## src/rtl/stack_pkg.sv

```systemverilog
// Shared types and defaults for the CPU data stack: word/depth defaults,
// error-mode encoding and the push/pop operation decode.
package stack_pkg;

  localparam int STACK_WORD_W    = 16;
  localparam int STACK_DEPTH_DEF = 32;

  typedef enum logic {
    IDLE,
    ERR
  } stack_mode_t;

  typedef enum logic [1:0] {
    OP_NONE,
    OP_PUSH,
    OP_POP,
    OP_REPL
  } stack_op_t;

  function automatic stack_op_t decode_op(input logic push, input logic pop);
    if (push && pop) return OP_REPL;
    else if (push)   return OP_PUSH;
    else if (pop)    return OP_POP;
    else             return OP_NONE;
  endfunction

endpackage

```

## src/rtl/data_stack_if.sv

```systemverilog
// Control-FSM to data-stack interface. The next-of-stack signals exist only
// when DSTACK_NOS_EN is defined.
interface data_stack_if #(
  parameter int WIDTH = stack_pkg::STACK_WORD_W,
  parameter int PTR_W = $clog2(stack_pkg::STACK_DEPTH_DEF)
);
  logic             rst_stack;
  logic             push_stack;
  logic             pop_stack;
  logic [WIDTH-1:0] stack_data_in;
  logic [WIDTH-1:0] stack_data_out;
  logic [WIDTH-1:0] tos_data;
  logic [PTR_W:0]   tos_pointer;
  logic             empty;
  logic             full;
  logic             overflow;
  logic             underflow;
`ifdef DSTACK_NOS_EN
  logic [WIDTH-1:0] nos_data;
  logic             nos_valid;
`endif

  modport master (
    output rst_stack, push_stack, pop_stack, stack_data_in,
    input  stack_data_out, tos_data, tos_pointer, empty, full, overflow, underflow
`ifdef DSTACK_NOS_EN
    , input nos_data, nos_valid
`endif
  );

  modport slave (
    input  rst_stack, push_stack, pop_stack, stack_data_in,
    output stack_data_out, tos_data, tos_pointer, empty, full, overflow, underflow
`ifdef DSTACK_NOS_EN
    , output nos_data, nos_valid
`endif
  );

endinterface

```

## src/rtl/stack_ram.sv

```systemverilog
// Stack storage: DEPTH x WIDTH register array, one synchronous write port and
// two asynchronous read ports. Contents are not reset.
module stack_ram #(
  parameter int WIDTH = 16,
  parameter int DEPTH = 32,
  parameter int PTR_W = $clog2(DEPTH)
) (
  input  logic             clk,
  input  logic             we,
  input  logic [PTR_W-1:0] waddr,
  input  logic [WIDTH-1:0] wdata,
  input  logic [PTR_W-1:0] raddr_a,
  input  logic [PTR_W-1:0] raddr_b,
  output logic [WIDTH-1:0] rdata_a,
  output logic [WIDTH-1:0] rdata_b
);

  logic [WIDTH-1:0] mem [DEPTH];

  always_ff @(posedge clk) begin
    if (we) mem[waddr] <= wdata;
  end

  assign rdata_a = mem[raddr_a];
  assign rdata_b = mem[raddr_b];

endmodule

```

## src/rtl/data_stack.sv

```systemverilog
// LIFO data stack for the 16-bit stack CPU with sticky overflow/underflow.
// Optional DSTACK_NOS_EN adds a registered next-of-stack output.
//
// state | meaning
// IDLE  | no error seen since the last clear
// ERR   | an overflow or underflow occurred; operations still execute
module data_stack
  import stack_pkg::*;
#(
  parameter int WIDTH = STACK_WORD_W,
  parameter int DEPTH = STACK_DEPTH_DEF,
  parameter int PTR_W = $clog2(DEPTH)
) (
  input logic        clk,
  input logic        rst,
  data_stack_if.slave bus
);

  localparam logic [PTR_W:0] CNT_ONE   = (PTR_W+1)'(1);
  localparam logic [PTR_W:0] CNT_TWO   = (PTR_W+1)'(2);
  localparam logic [PTR_W:0] CNT_THREE = (PTR_W+1)'(3);
  localparam logic [PTR_W:0] CNT_FULL  = (PTR_W+1)'(DEPTH);

  logic [PTR_W:0]   count_q, count_d;
  logic [WIDTH-1:0] tos_q, tos_d, dout_q, dout_d;
  logic             ovf_q, ovf_d, unf_q, unf_d;
  logic             err_evt, clear, is_empty, is_full;
  stack_mode_t      mode_q, mode_d;
  stack_op_t        op;

  logic             we;
  logic [PTR_W-1:0] waddr, cnt_lo, raddr_a, raddr_b;
  logic [WIDTH-1:0] rdata_a, rdata_b, top_word;

  assign clear    = rst | bus.rst_stack;
  assign is_empty = (count_q == '0);
  assign is_full  = (count_q == CNT_FULL);
  assign cnt_lo   = count_q[PTR_W-1:0];
  assign op       = decode_op(bus.push_stack, bus.pop_stack);

  // Port A always looks at what becomes the top after a pop (count-2).
  assign raddr_a = cnt_lo - PTR_W'(2);
`ifdef DSTACK_NOS_EN
  logic [WIDTH-1:0] nos_q, nos_d;
  // Port B fetches the post-pop next-of-stack; the old top is already in tos_q.
  assign raddr_b  = cnt_lo - PTR_W'(3);
  assign top_word = tos_q;
`else
  assign raddr_b  = cnt_lo - PTR_W'(1);
  assign top_word = rdata_b;
`endif

  stack_ram #(
    .WIDTH (WIDTH),
    .DEPTH (DEPTH),
    .PTR_W (PTR_W)
  ) u_ram (
    .clk     (clk),
    .we      (we),
    .waddr   (waddr),
    .wdata   (bus.stack_data_in),
    .raddr_a (raddr_a),
    .raddr_b (raddr_b),
    .rdata_a (rdata_a),
    .rdata_b (rdata_b)
  );

  always_comb begin
    count_d = count_q;
    tos_d   = tos_q;
    dout_d  = dout_q;
    ovf_d   = ovf_q;
    unf_d   = unf_q;
    we      = 1'b0;
    waddr   = cnt_lo;
    err_evt = 1'b0;
`ifdef DSTACK_NOS_EN
    nos_d   = nos_q;
`endif
    case (op)
      OP_PUSH: begin
        if (is_full) begin
          ovf_d   = 1'b1;
          err_evt = 1'b1;
        end else begin
          we      = 1'b1;
          count_d = count_q + CNT_ONE;
          tos_d   = bus.stack_data_in;
`ifdef DSTACK_NOS_EN
          nos_d   = tos_q;
`endif
        end
      end
      OP_POP: begin
        if (is_empty) begin
          unf_d   = 1'b1;
          err_evt = 1'b1;
        end else begin
          dout_d  = top_word;
          count_d = count_q - CNT_ONE;
          tos_d   = (count_q == CNT_ONE) ? '0 : rdata_a;
`ifdef DSTACK_NOS_EN
          nos_d   = (count_q >= CNT_THREE) ? rdata_b : '0;
`endif
        end
      end
      OP_REPL: begin
        we    = 1'b1;
        tos_d = bus.stack_data_in;
        if (is_empty) begin
          // Nothing to pop: the push still lands in entry 0.
          count_d = CNT_ONE;
          unf_d   = 1'b1;
          err_evt = 1'b1;
        end else begin
          waddr  = cnt_lo - PTR_W'(1);
          dout_d = top_word;
        end
      end
      default: ;
    endcase
    if (clear) begin
      count_d = '0;
      tos_d   = '0;
      dout_d  = '0;
      ovf_d   = 1'b0;
      unf_d   = 1'b0;
      we      = 1'b0;
`ifdef DSTACK_NOS_EN
      nos_d   = '0;
`endif
    end
  end

  always_comb begin
    mode_d = mode_q;
    case (mode_q)
      IDLE:    if (err_evt) mode_d = ERR;
      ERR:     mode_d = ERR;
      default: mode_d = IDLE;
    endcase
    if (clear) mode_d = IDLE;
  end

  always_ff @(posedge clk) begin
    if (rst) begin
      count_q <= '0;
      tos_q   <= '0;
      dout_q  <= '0;
      ovf_q   <= 1'b0;
      unf_q   <= 1'b0;
      mode_q  <= IDLE;
`ifdef DSTACK_NOS_EN
      nos_q   <= '0;
`endif
    end else begin
      count_q <= count_d;
      tos_q   <= tos_d;
      dout_q  <= dout_d;
      ovf_q   <= ovf_d;
      unf_q   <= unf_d;
      mode_q  <= mode_d;
`ifdef DSTACK_NOS_EN
      nos_q   <= nos_d;
`endif
    end
  end

  assign bus.stack_data_out = dout_q;
  assign bus.tos_data       = tos_q;
  assign bus.tos_pointer    = count_q;
  assign bus.empty          = is_empty;
  assign bus.full           = is_full;
  assign bus.overflow       = ovf_q;
  assign bus.underflow      = unf_q;
`ifdef DSTACK_NOS_EN
  assign bus.nos_data       = nos_q;
  assign bus.nos_valid      = (count_q >= CNT_TWO);
`endif

endmodule

```

## src/flat_wrapper.sv

```systemverilog
// flat-port wrapper written by rule: the top's interface ports become plain ports
module data_stack_flat import stack_pkg::*;
#(
  parameter int WIDTH = STACK_WORD_W,
  parameter int DEPTH = STACK_DEPTH_DEF,
  parameter int PTR_W = $clog2(DEPTH)
)
  (clk, rst, bus_rst_stack, bus_push_stack, bus_pop_stack, bus_stack_data_in, bus_stack_data_out, bus_tos_data, bus_tos_pointer, bus_empty, bus_full, bus_overflow, bus_underflow);
  data_stack_if #(.WIDTH(WIDTH), .PTR_W(PTR_W)) bus_i ();
  input logic clk;
  input logic rst;
  input wire logic [$bits(bus_i.rst_stack)-1:0] bus_rst_stack;
  input wire logic [$bits(bus_i.push_stack)-1:0] bus_push_stack;
  input wire logic [$bits(bus_i.pop_stack)-1:0] bus_pop_stack;
  input wire logic [$bits(bus_i.stack_data_in)-1:0] bus_stack_data_in;
  output wire logic [$bits(bus_i.stack_data_out)-1:0] bus_stack_data_out;
  output wire logic [$bits(bus_i.tos_data)-1:0] bus_tos_data;
  output wire logic [$bits(bus_i.tos_pointer)-1:0] bus_tos_pointer;
  output wire logic [$bits(bus_i.empty)-1:0] bus_empty;
  output wire logic [$bits(bus_i.full)-1:0] bus_full;
  output wire logic [$bits(bus_i.overflow)-1:0] bus_overflow;
  output wire logic [$bits(bus_i.underflow)-1:0] bus_underflow;
  assign bus_i.rst_stack = bus_rst_stack;
  assign bus_i.push_stack = bus_push_stack;
  assign bus_i.pop_stack = bus_pop_stack;
  assign bus_i.stack_data_in = bus_stack_data_in;
  assign bus_stack_data_out = bus_i.stack_data_out;
  assign bus_tos_data = bus_i.tos_data;
  assign bus_tos_pointer = bus_i.tos_pointer;
  assign bus_empty = bus_i.empty;
  assign bus_full = bus_i.full;
  assign bus_overflow = bus_i.overflow;
  assign bus_underflow = bus_i.underflow;
  data_stack #(.WIDTH(WIDTH), .DEPTH(DEPTH), .PTR_W(PTR_W)) u_core (.clk(clk), .rst(rst), .bus(bus_i));
endmodule
```

## config.mk

```make
export PLATFORM = asap7
export DESIGN_NAME = data_stack_flat
export DESIGN_NICKNAME = d
export VERILOG_FILES = /design/src/rtl/stack_pkg.sv /design/src/rtl/data_stack_if.sv /design/src/rtl/stack_ram.sv /design/src/rtl/data_stack.sv /design/src/flat_wrapper.sv
export SDC_FILE = /design/constraint.sdc
export NUM_CORES = 1
export LEC_CHECK = 0
export BUFFER_PORTS_ARGS = -buffer_cell BUFx2_ASAP7_75t_R
export CAP_MARGIN = 20
export CELL_PAD_IN_SITES_DETAIL_PLACEMENT = 1
export CELL_PAD_IN_SITES_GLOBAL_PLACEMENT = 2
export CORE_ASPECT_RATIO = 0.9
export CORE_MARGIN = 1.5
export CORE_UTILIZATION = 35
export CORNER = BC
export CTS_CLUSTER_SIZE = 28
export DETAILED_ROUTE_END_ITERATION = 8
export PLACE_DENSITY = 0.7
export SYNTH_ARGS = -nofsm -noshare
export SYNTH_HDL_FRONTEND = slang
export SYNTH_SLANG_ARGS = --single-unit
```

## constraint.sdc

```tcl
# times in ps, capacitances in fF
create_clock -name clk -period 395 [get_ports clk]
set_input_delay 39.5 -clock clk [delete_from_list [all_inputs] [get_ports clk]]
set_output_delay 39.5 -clock clk [all_outputs]
set_load 2 [all_outputs]
```

==> results_dict.tcl, run 1 <==
set metrics [dict create \
    outcome "complete, no violations" \
    finalPower_w 0.005272 \
    cts_buffer_depth 3 \
    cts_resized 0 \
    hold_path_class "input port to register" \
    syn_area_um2 457.8 \
    topRoutingLayerUsed "M6" \
    grtUsageTotal_pct 11.44 \
    hpwl_mm 9.754 \
    yosys-top-cells-area "DFFHQNx1 (35%), NAND2x1 (11%), OA21x2 (9.6%), AO21x1 (5.2%), OA211x2 (5.0%)" \
    synth_common_cells "NAND2x1 (575), DFFHQNx1 (552), OA21x2 (430), BUFx2 (305), AO21x1 (272)" \
    io_buffers 62 \
    relSlewSlack_pct 16.18 \
    slowest_delay_ps 82 \
    max_freq_ghz 2.644 \
    total_leakage_power_nw 338.6 \
    p_seq_share_pct 47.7 \
    grt_first_pass_wirelength_mm 21.09 \
    crit_path_max_fanout 87 \
    worstPathCellList "BUFx3 -> BUFx6f -> OA211x2 -> OA21x2 -> OR4x1 -> AND3x1 -> OA31x2" \
    ant_nets 0 \
    start_kind "register" \
    fin_ws_ps 16.77 \
    synth_top_area_share_pct 35.16 \
    cts-root-buf "BUFx8" \
    crit_slowest_cell "OA211x2" \
    antenna_cells 0 \
    worst-endpoint-required_ps 471 \
    swShare_pct 28.28 \
    hold_viol 0 \
    timing.rr.start "u_core.bus.tos_pointer[0]" \
    gp_congestion 0.5785 \
    drv_slew 0 \
    overflow 0 \
    clkPwrFrac_pct 32.4 \
    synth_largest_area_cell "DFFHQNx1" \
    drive_above_1_share_pct 35.40 \
    grt_pass1_vias 29721 \
    syn_inst 3645 \
    ys_ff_latch 552 \
    clk_pin_slew_ps 16 \
    core_um2 1295 \
    dr.pass1.iters 7 \
    die_y_um 37.31 \
    cp.arrival_ps 454 \
    cts_num_sinks 552 \
    cts_setup_buffers 0 \
    path_buf_inv 2 \
    m3WireLength_mm 7.197 \
    worst_slew_pin_slew_ps 268.2 \
    startpoint "u_core.bus.tos_pointer[0]" \
    power_density_nw_per_um2 11210 \
    cts_buffers 31 \
    die_width_um 41.12 \
    wl_per_cell_um 3.989 \
    ys_seq_area_share_pct 35.16 \
    htree_levels 1 \
    dieArea_um2 1534 \
    p_switching_w 0.001491 \
    p_int_w 0.003781 \
    cts_tree "built" \
    syn_to_final_growth_pct 2.688 \
    max-cap-violations 0 \
    min_period_over_period_pct 95.75 \
    holdCritStartpoint "bus_push_stack" \
    dr.first_iter.drc_count 742 \
    postSynthAreaPerCell_um2 0.1256 \
    rsz0062_at_grt "no" \
    wl_m4_mm 1.360 \
    dp_cells 3785 \
    async_reset_ff_share_pct 0 \
    clk_latency_ps 85 \
    ys.flop_type "DFFHQNx1" \
    vias 35551 \
    synth_nets 3666 \
    synth_warnings 1 \
    via_per_inst 9.248 \
    fin_crit_ps 378.2 \
    max-vdd-ir-drop_mv 5.966 \
    cp_top_family "compound AO/OA/AOI/OAI gates" \
    criticalPathCategory "register to register" \
    grt_max_degree 98 \
    fin_area_um2 470.1 \
    layout.nets 3527 \
    start_util_pct 35.35 \
    final_cells 3844 \
    finalClockSkew_ps 12.50 \
    place_ws_ps 66.43 \
    tns_ps 0 \
    power_frac_comb_pct 19.9 \
    io_pins 63 \
    wl_mm 15.33 \
    ys_types 45 \
    setup_viol_count_final 0 \
    synth_most_common_cell "NAND2x1" \
    drc 0 \
    cp-end-kind "register" \
    wl_m2_mm 6.554 \
    num_rows 126 \
    placed_area_um2 456.5 \
]
-- final timing paths --
path                                                end  slack [ps]  cells after the start
worst min register to register  u_core.u_ram.mem[0][12]          37                      1
worst min-delay path                u_core.bus.overflow           7                      4
worst max register to register   u_core.bus.tos_data[2]          17                      7
worst max-delay path             u_core.bus.tos_data[2]          17                      7
-- per-stage QoR --
step	utilization, %	hold slack [ps]
2_1_floorplan	-	35.34
3_3_place_gp	35.24	36.25
3_5_place_dp	35.24	36.56
4_1_cts	36.27	0.2761
5_1_grt	36.30	3.330
6_report	36.30	7.373
-- tightest hold or removal path: stages --
cell    delay, ps
BUFx2          11
BUFx2          22
AND3x1         15
OA21x2         16
-- layer usage --
layer	vias up	GRT usage, %
M1	12429	-
M2	21036	29.19
M3	1938	22.76
M4	144	2.410
M5	4	1.016
M6	0	0
M7	-	0
-- flip-flops by register name (all words and copies together) (netlist names) --
| signal | cells |
|---|---|
| u_core.bus.tos_pointer | 6 |
| u_core.u_ram.mem | 512 |
| u_core.bus.underflow | 1 |
| u_core.bus.stack_data_out | 16 |
| u_core.bus.overflow | 1 |
| u_core.bus.tos_data | 16 |
-- logic make-up after synthesis --
group	share of synthesized area, %
AOI/OAI and AO/OA	34.85
and+or+nand+nor	21.39
buffers and inverters	8.319
DFF	35.16
xor gates and xnor gates	0.2803
-- placed cells by master, fill, tap and decap left out, types with 7 or more instances in the layout --
master    count
AND2x2      104
AND3x1      104
AND4x1       14
AO211x2      13
AO21x1      272
AO21x2       31
AO221x1      74
AO222x2      14
AO22x1       29
AO32x1       16
AOI21x1      35
BUFx16f      29
BUFx2        69
BUFx3       100
BUFx4f       10
BUFx6f       27
DFFHQNx1    549
INVx1       225
NAND2x1     574
NAND2x2       7
NOR2x1       67
OA211x2     197
OA21x2      430
OA22x2       72
OA31x2       16
OAI21x1     123
OAI22x1      48
OR2x2        90
OR3x1        92
OR4x1        30
XNOR2x2       7
-- layout make-up --
class / instances / area [um2]
clock buffer: 51 / 12.77
clock inverter: 4 / 0.3208
fill: 7378 / 825.0
inverter: 229 / 10.13
multi-input combinational: 2499 / 258.9
sequential: 552 / 161.1
tap: 316 / 9.215
timing repair buffer: 193 / 17.74
-- power by group through the flow --
stage	registers, W	clock network, W	logic [W]
2_1_floorplan	0.00256	0	0.000885
3_3_place_gp	0.00259	0	0.00103
3_5_place_dp	0.00259	0	0.00104
4_1_cts	0.00251	0.00172	0.00104
5_1_grt	0.00252	0.00178	0.00109
6_report	0.00251	0.00171	0.00105
-- timing repair --
item,in CTS,in global routing
setup endpoints to repair,0,0
hold endpoints to repair,2,0
hold buffers,3,0
Note: power is estimated with default switching activity, not from simulation.
==> inputs of run 2 (changes only) <==
--- a/config.mk
+++ b/config.mk
@@ -5,6 +5,7 @@
 export SDC_FILE = /design/constraint.sdc
 export NUM_CORES = 1
 export LEC_CHECK = 0
+export ABC_AREA = 1
 export BUFFER_PORTS_ARGS = -buffer_cell BUFx2_ASAP7_75t_R
 export CAP_MARGIN = 20
 export CELL_PAD_IN_SITES_DETAIL_PLACEMENT = 1
@@ -15,7 +16,7 @@
 export CORNER = BC
 export CTS_CLUSTER_SIZE = 28
 export DETAILED_ROUTE_END_ITERATION = 8
-export PLACE_DENSITY = 0.7
+export PLACE_DENSITY = 0.71
 export SYNTH_ARGS = -nofsm -noshare
 export SYNTH_HDL_FRONTEND = slang
 export SYNTH_SLANG_ARGS = --single-unit
==> run 2 against run 1 <==
Net effect: the run now ends with slew limit unresolved; non-clock buffer count is 61 higher; sequential share of layout area decreased by 6.0 points; global-route usage is 0.66 points higher; via count increased by 19%; combinational power grew 110%; setup slack lost 12 ps; design area grew 21%; synthesized cell count up 26%; highest routed layer is now M5.
==> results_dict.tcl, run 2 <==
set metrics [dict create \
    outcome "finished, violations left" \
    p_switching_w 0.002540 \
    drive_above_1_share_pct 11.36 \
    gp_congestion 0.6014 \
    ys_types 31 \
    nFillCells 9162 \
    via_per_inst 8.762 \
    synth_warnings 1 \
    worst-endpoint-required_ps 457 \
    start_kind "register" \
    max-cap-violations 0 \
    power_density_nw_per_um2 11830 \
    cp-end-kind "register" \
    die_y_um 40.64 \
    async_reset_ff_share_pct 0 \
    wl_per_cell_um 3.924 \
    cts_buffers 34 \
    layout.nets 4479 \
    total_leakage_power_nw 375.8 \
    overflow 0 \
    clk_pin_slew_ps 14 \
    power_frac_comb_pct 32.1 \
    ant_nets 0 \
    criticalPathCategory "register to register" \
    io_pins 63 \
    layout_common_cells "OAI21x1 (1017), NAND2x1 (701), DFFHQNx1 (550)" \
    p_int_w 0.004209 \
    hold_path_class "input port to register" \
    min_period_over_period_pct 98.68 \
    violations "slew limit" \
    synth_most_common_cell "OAI21x1" \
    final_cells 4827 \
    yosys-top-cells-area "DFFHQNx1 (29%), OAI21x1 (22%), NAND2x1 (11%), AOI21x1 (6.2%), NAND3x1 (5.1%)" \
    setup_viol_count_final 0 \
    max_freq_ghz 2.566 \
    place_ws_ps 15.45 \
    hpwl_mm 12.37 \
    rsz0062_at_grt "no" \
    fin_ws_ps 5.226 \
    dr.first_iter.drc_count 604 \
    drc 0 \
    synth_nets 4606 \
    max-vdd-ir-drop_mv 5.703 \
    worst_slew_pin_slew_ps 339.4 \
    dieArea_um2 1821 \
    clk_latency_ps 76 \
    ys_ff_latch 552 \
    hold_viol 0 \
    ys.flop_type "DFFHQNx1" \
    p_seq_share_pct 40.6 \
    multi_input_area_um2 334.2 \
    cts_tree "built" \
    grt_max_degree 123 \
    tns_ps 0 \
    top_register "u_core.u_ram.mem" \
    grt_first_pass_wirelength_mm 26.05 \
    antenna_cells 0 \
    synth_common_cells "OAI21x1 (1017), NAND2x1 (707), DFFHQNx1 (552), INVx1 (552), BUFx2 (361)" \
    cp.arrival_ps 451 \
    io_buffers 62 \
    core_um2 1557 \
    finalClockSkew_ps 6.994 \
    crit_path_max_fanout 73 \
    synth_top_area_share_pct 29.22 \
    vias 42293 \
    drv_slew 37 \
    clkPwrFrac_pct 27.2 \
    htree_levels 2 \
    cts-root-buf "BUFx8" \
    relSlewSlack_pct -6.056 \
    seq_area_um2 161.0 \
    wl_mm 18.94 \
    dr.pass1.iters 6 \
    syn_to_final_growth_pct 3.581 \
    grtUsageTotal_pct 12.10 \
    layout_commonest_cell "OAI21x1" \
    die_width_um 44.82 \
    dp_cells 4736 \
    fin_crit_ps 389.8 \
    syn_inst 4585 \
    cts_num_sinks 552 \
    grt_pass1_vias 36070 \
    ys_seq_area_share_pct 29.22 \
    synth_largest_area_cell "DFFHQNx1" \
    postSynthAreaPerCell_um2 0.1201 \
    largest_reg_flops 512 \
    start_util_pct 35.37 \
    num_rows 138 \
    swShare_pct 37.64 \
    cts_buffer_depth 3 \
    syn_area_um2 550.8 \
]
run 2: changes by cell type after synthesis, sizes merged, moves of 74 or more:
| cell | before | now |
|---|---|---|
| AND3 | 104 | 4 |
| AO21 | 303 | 167 |
| AO221 | 74 | 0 |
| AOI21 | 35 | 294 |
| AOI22 | 3 | 180 |
| INV | 229 | 569 |
| NAND2 | 581 | 732 |
| NAND3 | 5 | 177 |
| NOR2 | 68 | 244 |
| OA21 | 430 | 70 |
| OA211 | 197 | 0 |
| OAI21 | 123 | 1017 |
| OR2 | 90 | 0 |
run 2: cells by family after synthesis:
| group | Yosys count | share of synthesized area (%) |
|---|---|---|
| AND/OR/NAND/NOR | 1294 | 23.32 |
| flip-flops | 552 | 29.22 |
| AO/OA/AOI/OAI | 1747 | 36.97 |
| XOR/XNOR | 6 | 0.1747 |
| buffers and inverters | 986 | 10.32 |
run 2: through the flow:
step	utilization [%]	total power (W)	hold slack, ps	area, um2
after floorplan	-	0.004560	41.64	550.8
after global routing	36.64	0.006908	4.434	570.6
after CTS	36.58	0.006735	0.6475	569.6
after detailed placement	35.52	0.004951	43.00	553.2
after global placement	35.52	0.004940	43.02	553.2
final	36.64	0.006750	8.625	570.6
run 2: critical path, cell delays in order, from the launching register on:
cell,delay (ps)
DFFHQNx3,62
BUFx24,30
BUFx16f,22
AND2x4,51
NOR2x1,11
OAI21x1,12
NAND3x1,20
NOR2x1,19
NOR2x1,18
OAI21x1,10
AOI21x1,10
run 2: layout make-up:
class,instances,area share [%]
Inverter,569,4.434
Sequential cell,552,28.22
Clock inverter,5,0.07666
Timing Repair Buffer,254,4.474
Multi-Input combinational cell,3047,58.57
Clock buffer,54,2.453
Tap cell,346,1.768
run 2: worst paths after layout:
kind	end	cells after the start	startpoint	slack, ps
setup / recovery	u_core.bus.tos_data[10]	10	u_core.bus.tos_pointer[0]	5
setup reg to reg	u_core.bus.tos_data[10]	10	u_core.bus.tos_pointer[0]	5
hold reg to reg	u_core.u_ram.mem[18][8]	3	u_core.u_ram.mem[18][8]	44
hold / removal	u_core.u_ram.mem[14][8]	4	bus_stack_data_in[8]	9
run 2: routing by layer:
layer	track usage, %	vias to the layer above	wire length [um]
M7	0	-	0
M6	0	0	0
M1	-	14748	-
M5	1.109	0	219
M2	30.29	25176	7999
M4	3.015	157	1691
M3	24.27	2212	9032
run 2: repair_timing:
item | CTS | global route
gates resized for setup | 0 | 1
hold endpoints to repair | 64 | 0
hold buffers | 27 | 0
endpoints found under the setup margin | 0 | 15
setup buffers | 0 | 3
run 2: power groups by stage:
stage	Combinational, W	Clock (W)	Sequential (W)
after CTS	0.00214	0.00184	0.00275
after detailed placement	0.00213	0	0.00282
after global placement	0.00212	0	0.00282
after floorplan	0.00177	0	0.00279
after global routing	0.00225	0.00190	0.00276
final	0.00217	0.00184	0.00274
==> inputs of run 3 (changes only) <==
--- a/config.mk
+++ b/config.mk
@@ -16,7 +16,10 @@
 export CORNER = BC
 export CTS_CLUSTER_SIZE = 28
 export DETAILED_ROUTE_END_ITERATION = 8
-export PLACE_DENSITY = 0.71
+export PLACE_DENSITY = 0.72
+export SLEW_MARGIN = 20
 export SYNTH_ARGS = -nofsm -noshare
 export SYNTH_HDL_FRONTEND = slang
+export SYNTH_HIERARCHICAL = 1
+export SYNTH_MINIMUM_KEEP_SIZE = 0
 export SYNTH_SLANG_ARGS = --single-unit
==> run 3 against run 2 <==
Net effect: the run now ends clean; sequential share of layout area increased by 0.64 points; synthesized area decreased by 1.6%; critical path depth increased by 1; hold slack improved by 3.8 ps; largest cell class unchanged.
==> results_dict.tcl, run 3 <==
set metrics [dict create \
    outcome "complete, no violations" \
    ys_seq_area_share_pct 29.70 \
    min_period_over_period_pct 93.41 \
    grt_first_pass_wirelength_mm 22.79 \
    yosys-top-cells-area "DFFHQNx1 (30%), NAND2x1 (16%), AOI21x1 (13%), NOR2x1 (10%), AO21x1 (8.7%)" \
    htree_levels 2 \
    cp-end-kind "register" \
    holdCritStartpoint "bus_push_stack" \
    grtUsageTotal_pct 10.47 \
    finalPower_w 0.006262 \
    setup_viol_count_final 0 \
    m3WireLength_mm 7.622 \
    synthAdderAreaFrac_pct 0 \
    regToRegSetupSlack_ps 26 \
    layout_common_cells "NAND2x1 (1013), NOR2x1 (617), INVx1 (589)" \
    wl_mm 16.05 \
    cp.arrival_ps 435 \
    max-cap-violations 0 \
    final_cells 5109 \
    min_to "u_core/bus.overflow" \
    wl_m4_mm 1.024 \
    die_y_um 40.33 \
    synth_comb_area_leader "compound AO/OA/AOI/OAI gates" \
    ant_nets 0 \
    synth_top_area_share_pct 29.70 \
    clk_pin_slew_ps 15 \
    holdWs_ps 12.42 \
    rsz0062_at_grt "no" \
    drv_slew 0 \
    worst-endpoint-required_ps 461 \
    drc 0 \
    synth_nets 4831 \
    synth_most_common_cell "NAND2x1" \
    max_freq_ghz 2.710 \
    cts_buffer_depth 3 \
    syn_area_um2 542.0 \
    wl_m2_mm 7.144 \
    hold_path_class "input port to register" \
    cts_num_sinks 552 \
    vias 39971 \
    fin_crit_ps 369.0 \
    overflow 0 \
    power_density_nw_per_um2 11220 \
    ys_ff_latch 552 \
    reg2reg_to "u_core/u_ram/mem[10][11]" \
    cts_tree "built" \
    synth_xor_xnor_area_share_pct 0.1480 \
    grt_pass1_vias 35354 \
    cts-root-buf "BUFx8" \
    relSlewSlack_pct 13.48 \
    finalClockSkew_ps 8.822 \
    largest_reg_flops 512 \
    reg2reg_depth 11 \
    synth_compound_area_share_pct 30.92 \
    synth_largest_area_cell "DFFHQNx1" \
    ys_types 32 \
    synth_warnings 34 \
    die_width_um 44.48 \
    syn_to_final_growth_pct 2.954 \
    tns_ps 0 \
    num_rows 137 \
    cts_buffers 34 \
    io_buffers 62 \
    layout_commonest_cell "NAND2x1" \
    top_register "u_core/u_ram/mem" \
    ys.flop_type "DFFHQNx1" \
    crit_path_max_fanout 12 \
    synth_common_cells "NAND2x1 (1013), NOR2x1 (617), INVx1 (594), AOI21x1 (584), DFFHQNx1 (552)" \
    drive_above_1_share_pct 9.652 \
    timing.rr.start "u_core/bus.tos_pointer[1]" \
    via_per_inst 7.824 \
    hpwl_mm 10.39 \
    dr.pass1.iters 4 \
    synthSimpleGateAreaFrac_pct 27.60 \
    hold_viol 0 \
    max-vdd-ir-drop_mv 4.252 \
    layout.nets 4763 \
    antenna_cells 0 \
    dp_cells 5010 \
    async_reset_ff_share_pct 0 \
    syn_inst 4810 \
    gp_congestion 0.5790 \
    total_leakage_power_nw 377.5 \
    criticalPathCategory "register to register" \
    start_util_pct 35.37 \
    worst_slew_pin_slew_ps 276.9 \
    dieArea_um2 1794 \
    hold_depth 4 \
    io_pins 63 \
    grt_max_degree 94 \
    core_um2 1532 \
    dr.first_iter.drc_count 615 \
    postSynthAreaPerCell_um2 0.1127 \
    wl_per_cell_um 3.141 \
    start_kind "register" \
    clk_latency_ps 76 \
]
[run 3: logic make-up (layout without fill, tap and decap cells)]
logic type	Yosys count	count (layout)
xor gates and xnor gates	5	5
AOI/OAI and AO/OA	1568	1568
DFF	552	552
and+or+nand+nor	1700	1700
buffers and inverters	985	941
[run 3: worst max path at each step]
stage                     cells past startpoint                 startpoint  slack [ps]                      endpoint
final                                        11  u_core/bus.tos_pointer[1]          26      u_core/u_ram/mem[10][11]
after global routing                         13  u_core/bus.tos_pointer[0]          12  u_core/bus.stack_data_out[6]
after CTS                                    13  u_core/bus.tos_pointer[1]          13       u_core/bus.tos_data[12]
after detailed placement                     13  u_core/bus.tos_pointer[1]          16       u_core/bus.tos_data[11]
after global placement                       13  u_core/bus.tos_pointer[1]          20       u_core/bus.tos_data[11]
after floorplan                              12  u_core/bus.tos_pointer[0]          97        u_core/u_ram/mem[1][0]
[run 3: per-stage QoR]
stage	setup slack [ps]	instance area, um2	util (%)
2_1_floorplan	97.11	542.0	-
3_3_place_gp	20.22	539.7	35.23
3_5_place_dp	15.97	539.7	35.23
4_1_cts	13.36	557.2	36.37
5_1_grt	12.33	558.0	36.42
6_report	26.03	558.0	36.42
[run 3: what timing repair did]
| action | CTS | global route |
|---|---|---|
| hold buffers | 37 | 0 |
| gates resized for setup | 0 | 8 |
| setup endpoints to repair | 0 | 11 |
| setup buffers | 0 | 0 |
| endpoints found under the hold margin | 32 | 0 |
[run 3: worst max-delay path, stage by stage (launching register included)]
cell and delay (ps):
DFFHQNx3 62, NAND2x2 25, NOR2x2 20, NAND2x2 21, NOR2x1 16, NAND2x1 16, AND3x1 28, AND3x1 49
NAND2x1 51, BUFx6f 33, NOR2x1 10, AO21x1 14
[run 3: power breakdown]
group	switching, W	internal (W)
Combinational	0.00125	0.000530
Clock	0.000842	0.00102
Sequential	0.0000852	0.00253
Total	0.00218	0.00408
[run 3: per-layer routing]
layer	track usage, %	vias to the layer above	share of wire (%)
M7	0	-	0
M5	1.366	0	1.6
M2	26.70	23215	45
M4	1.382	156	6.4
M3	21.23	1656	47
M1	-	14944	-
M6	0	0	0
[run 3: cell type report]
type	count	area (um2)
multi-input combinational	3273	318.0
timing repair buffer	279	27.16
sequential	552	161.0
tap	343	10.00
fill	9489	974.1
clock buffer	55	14.36
inverter	602	26.97
clock inverter	5	0.4811
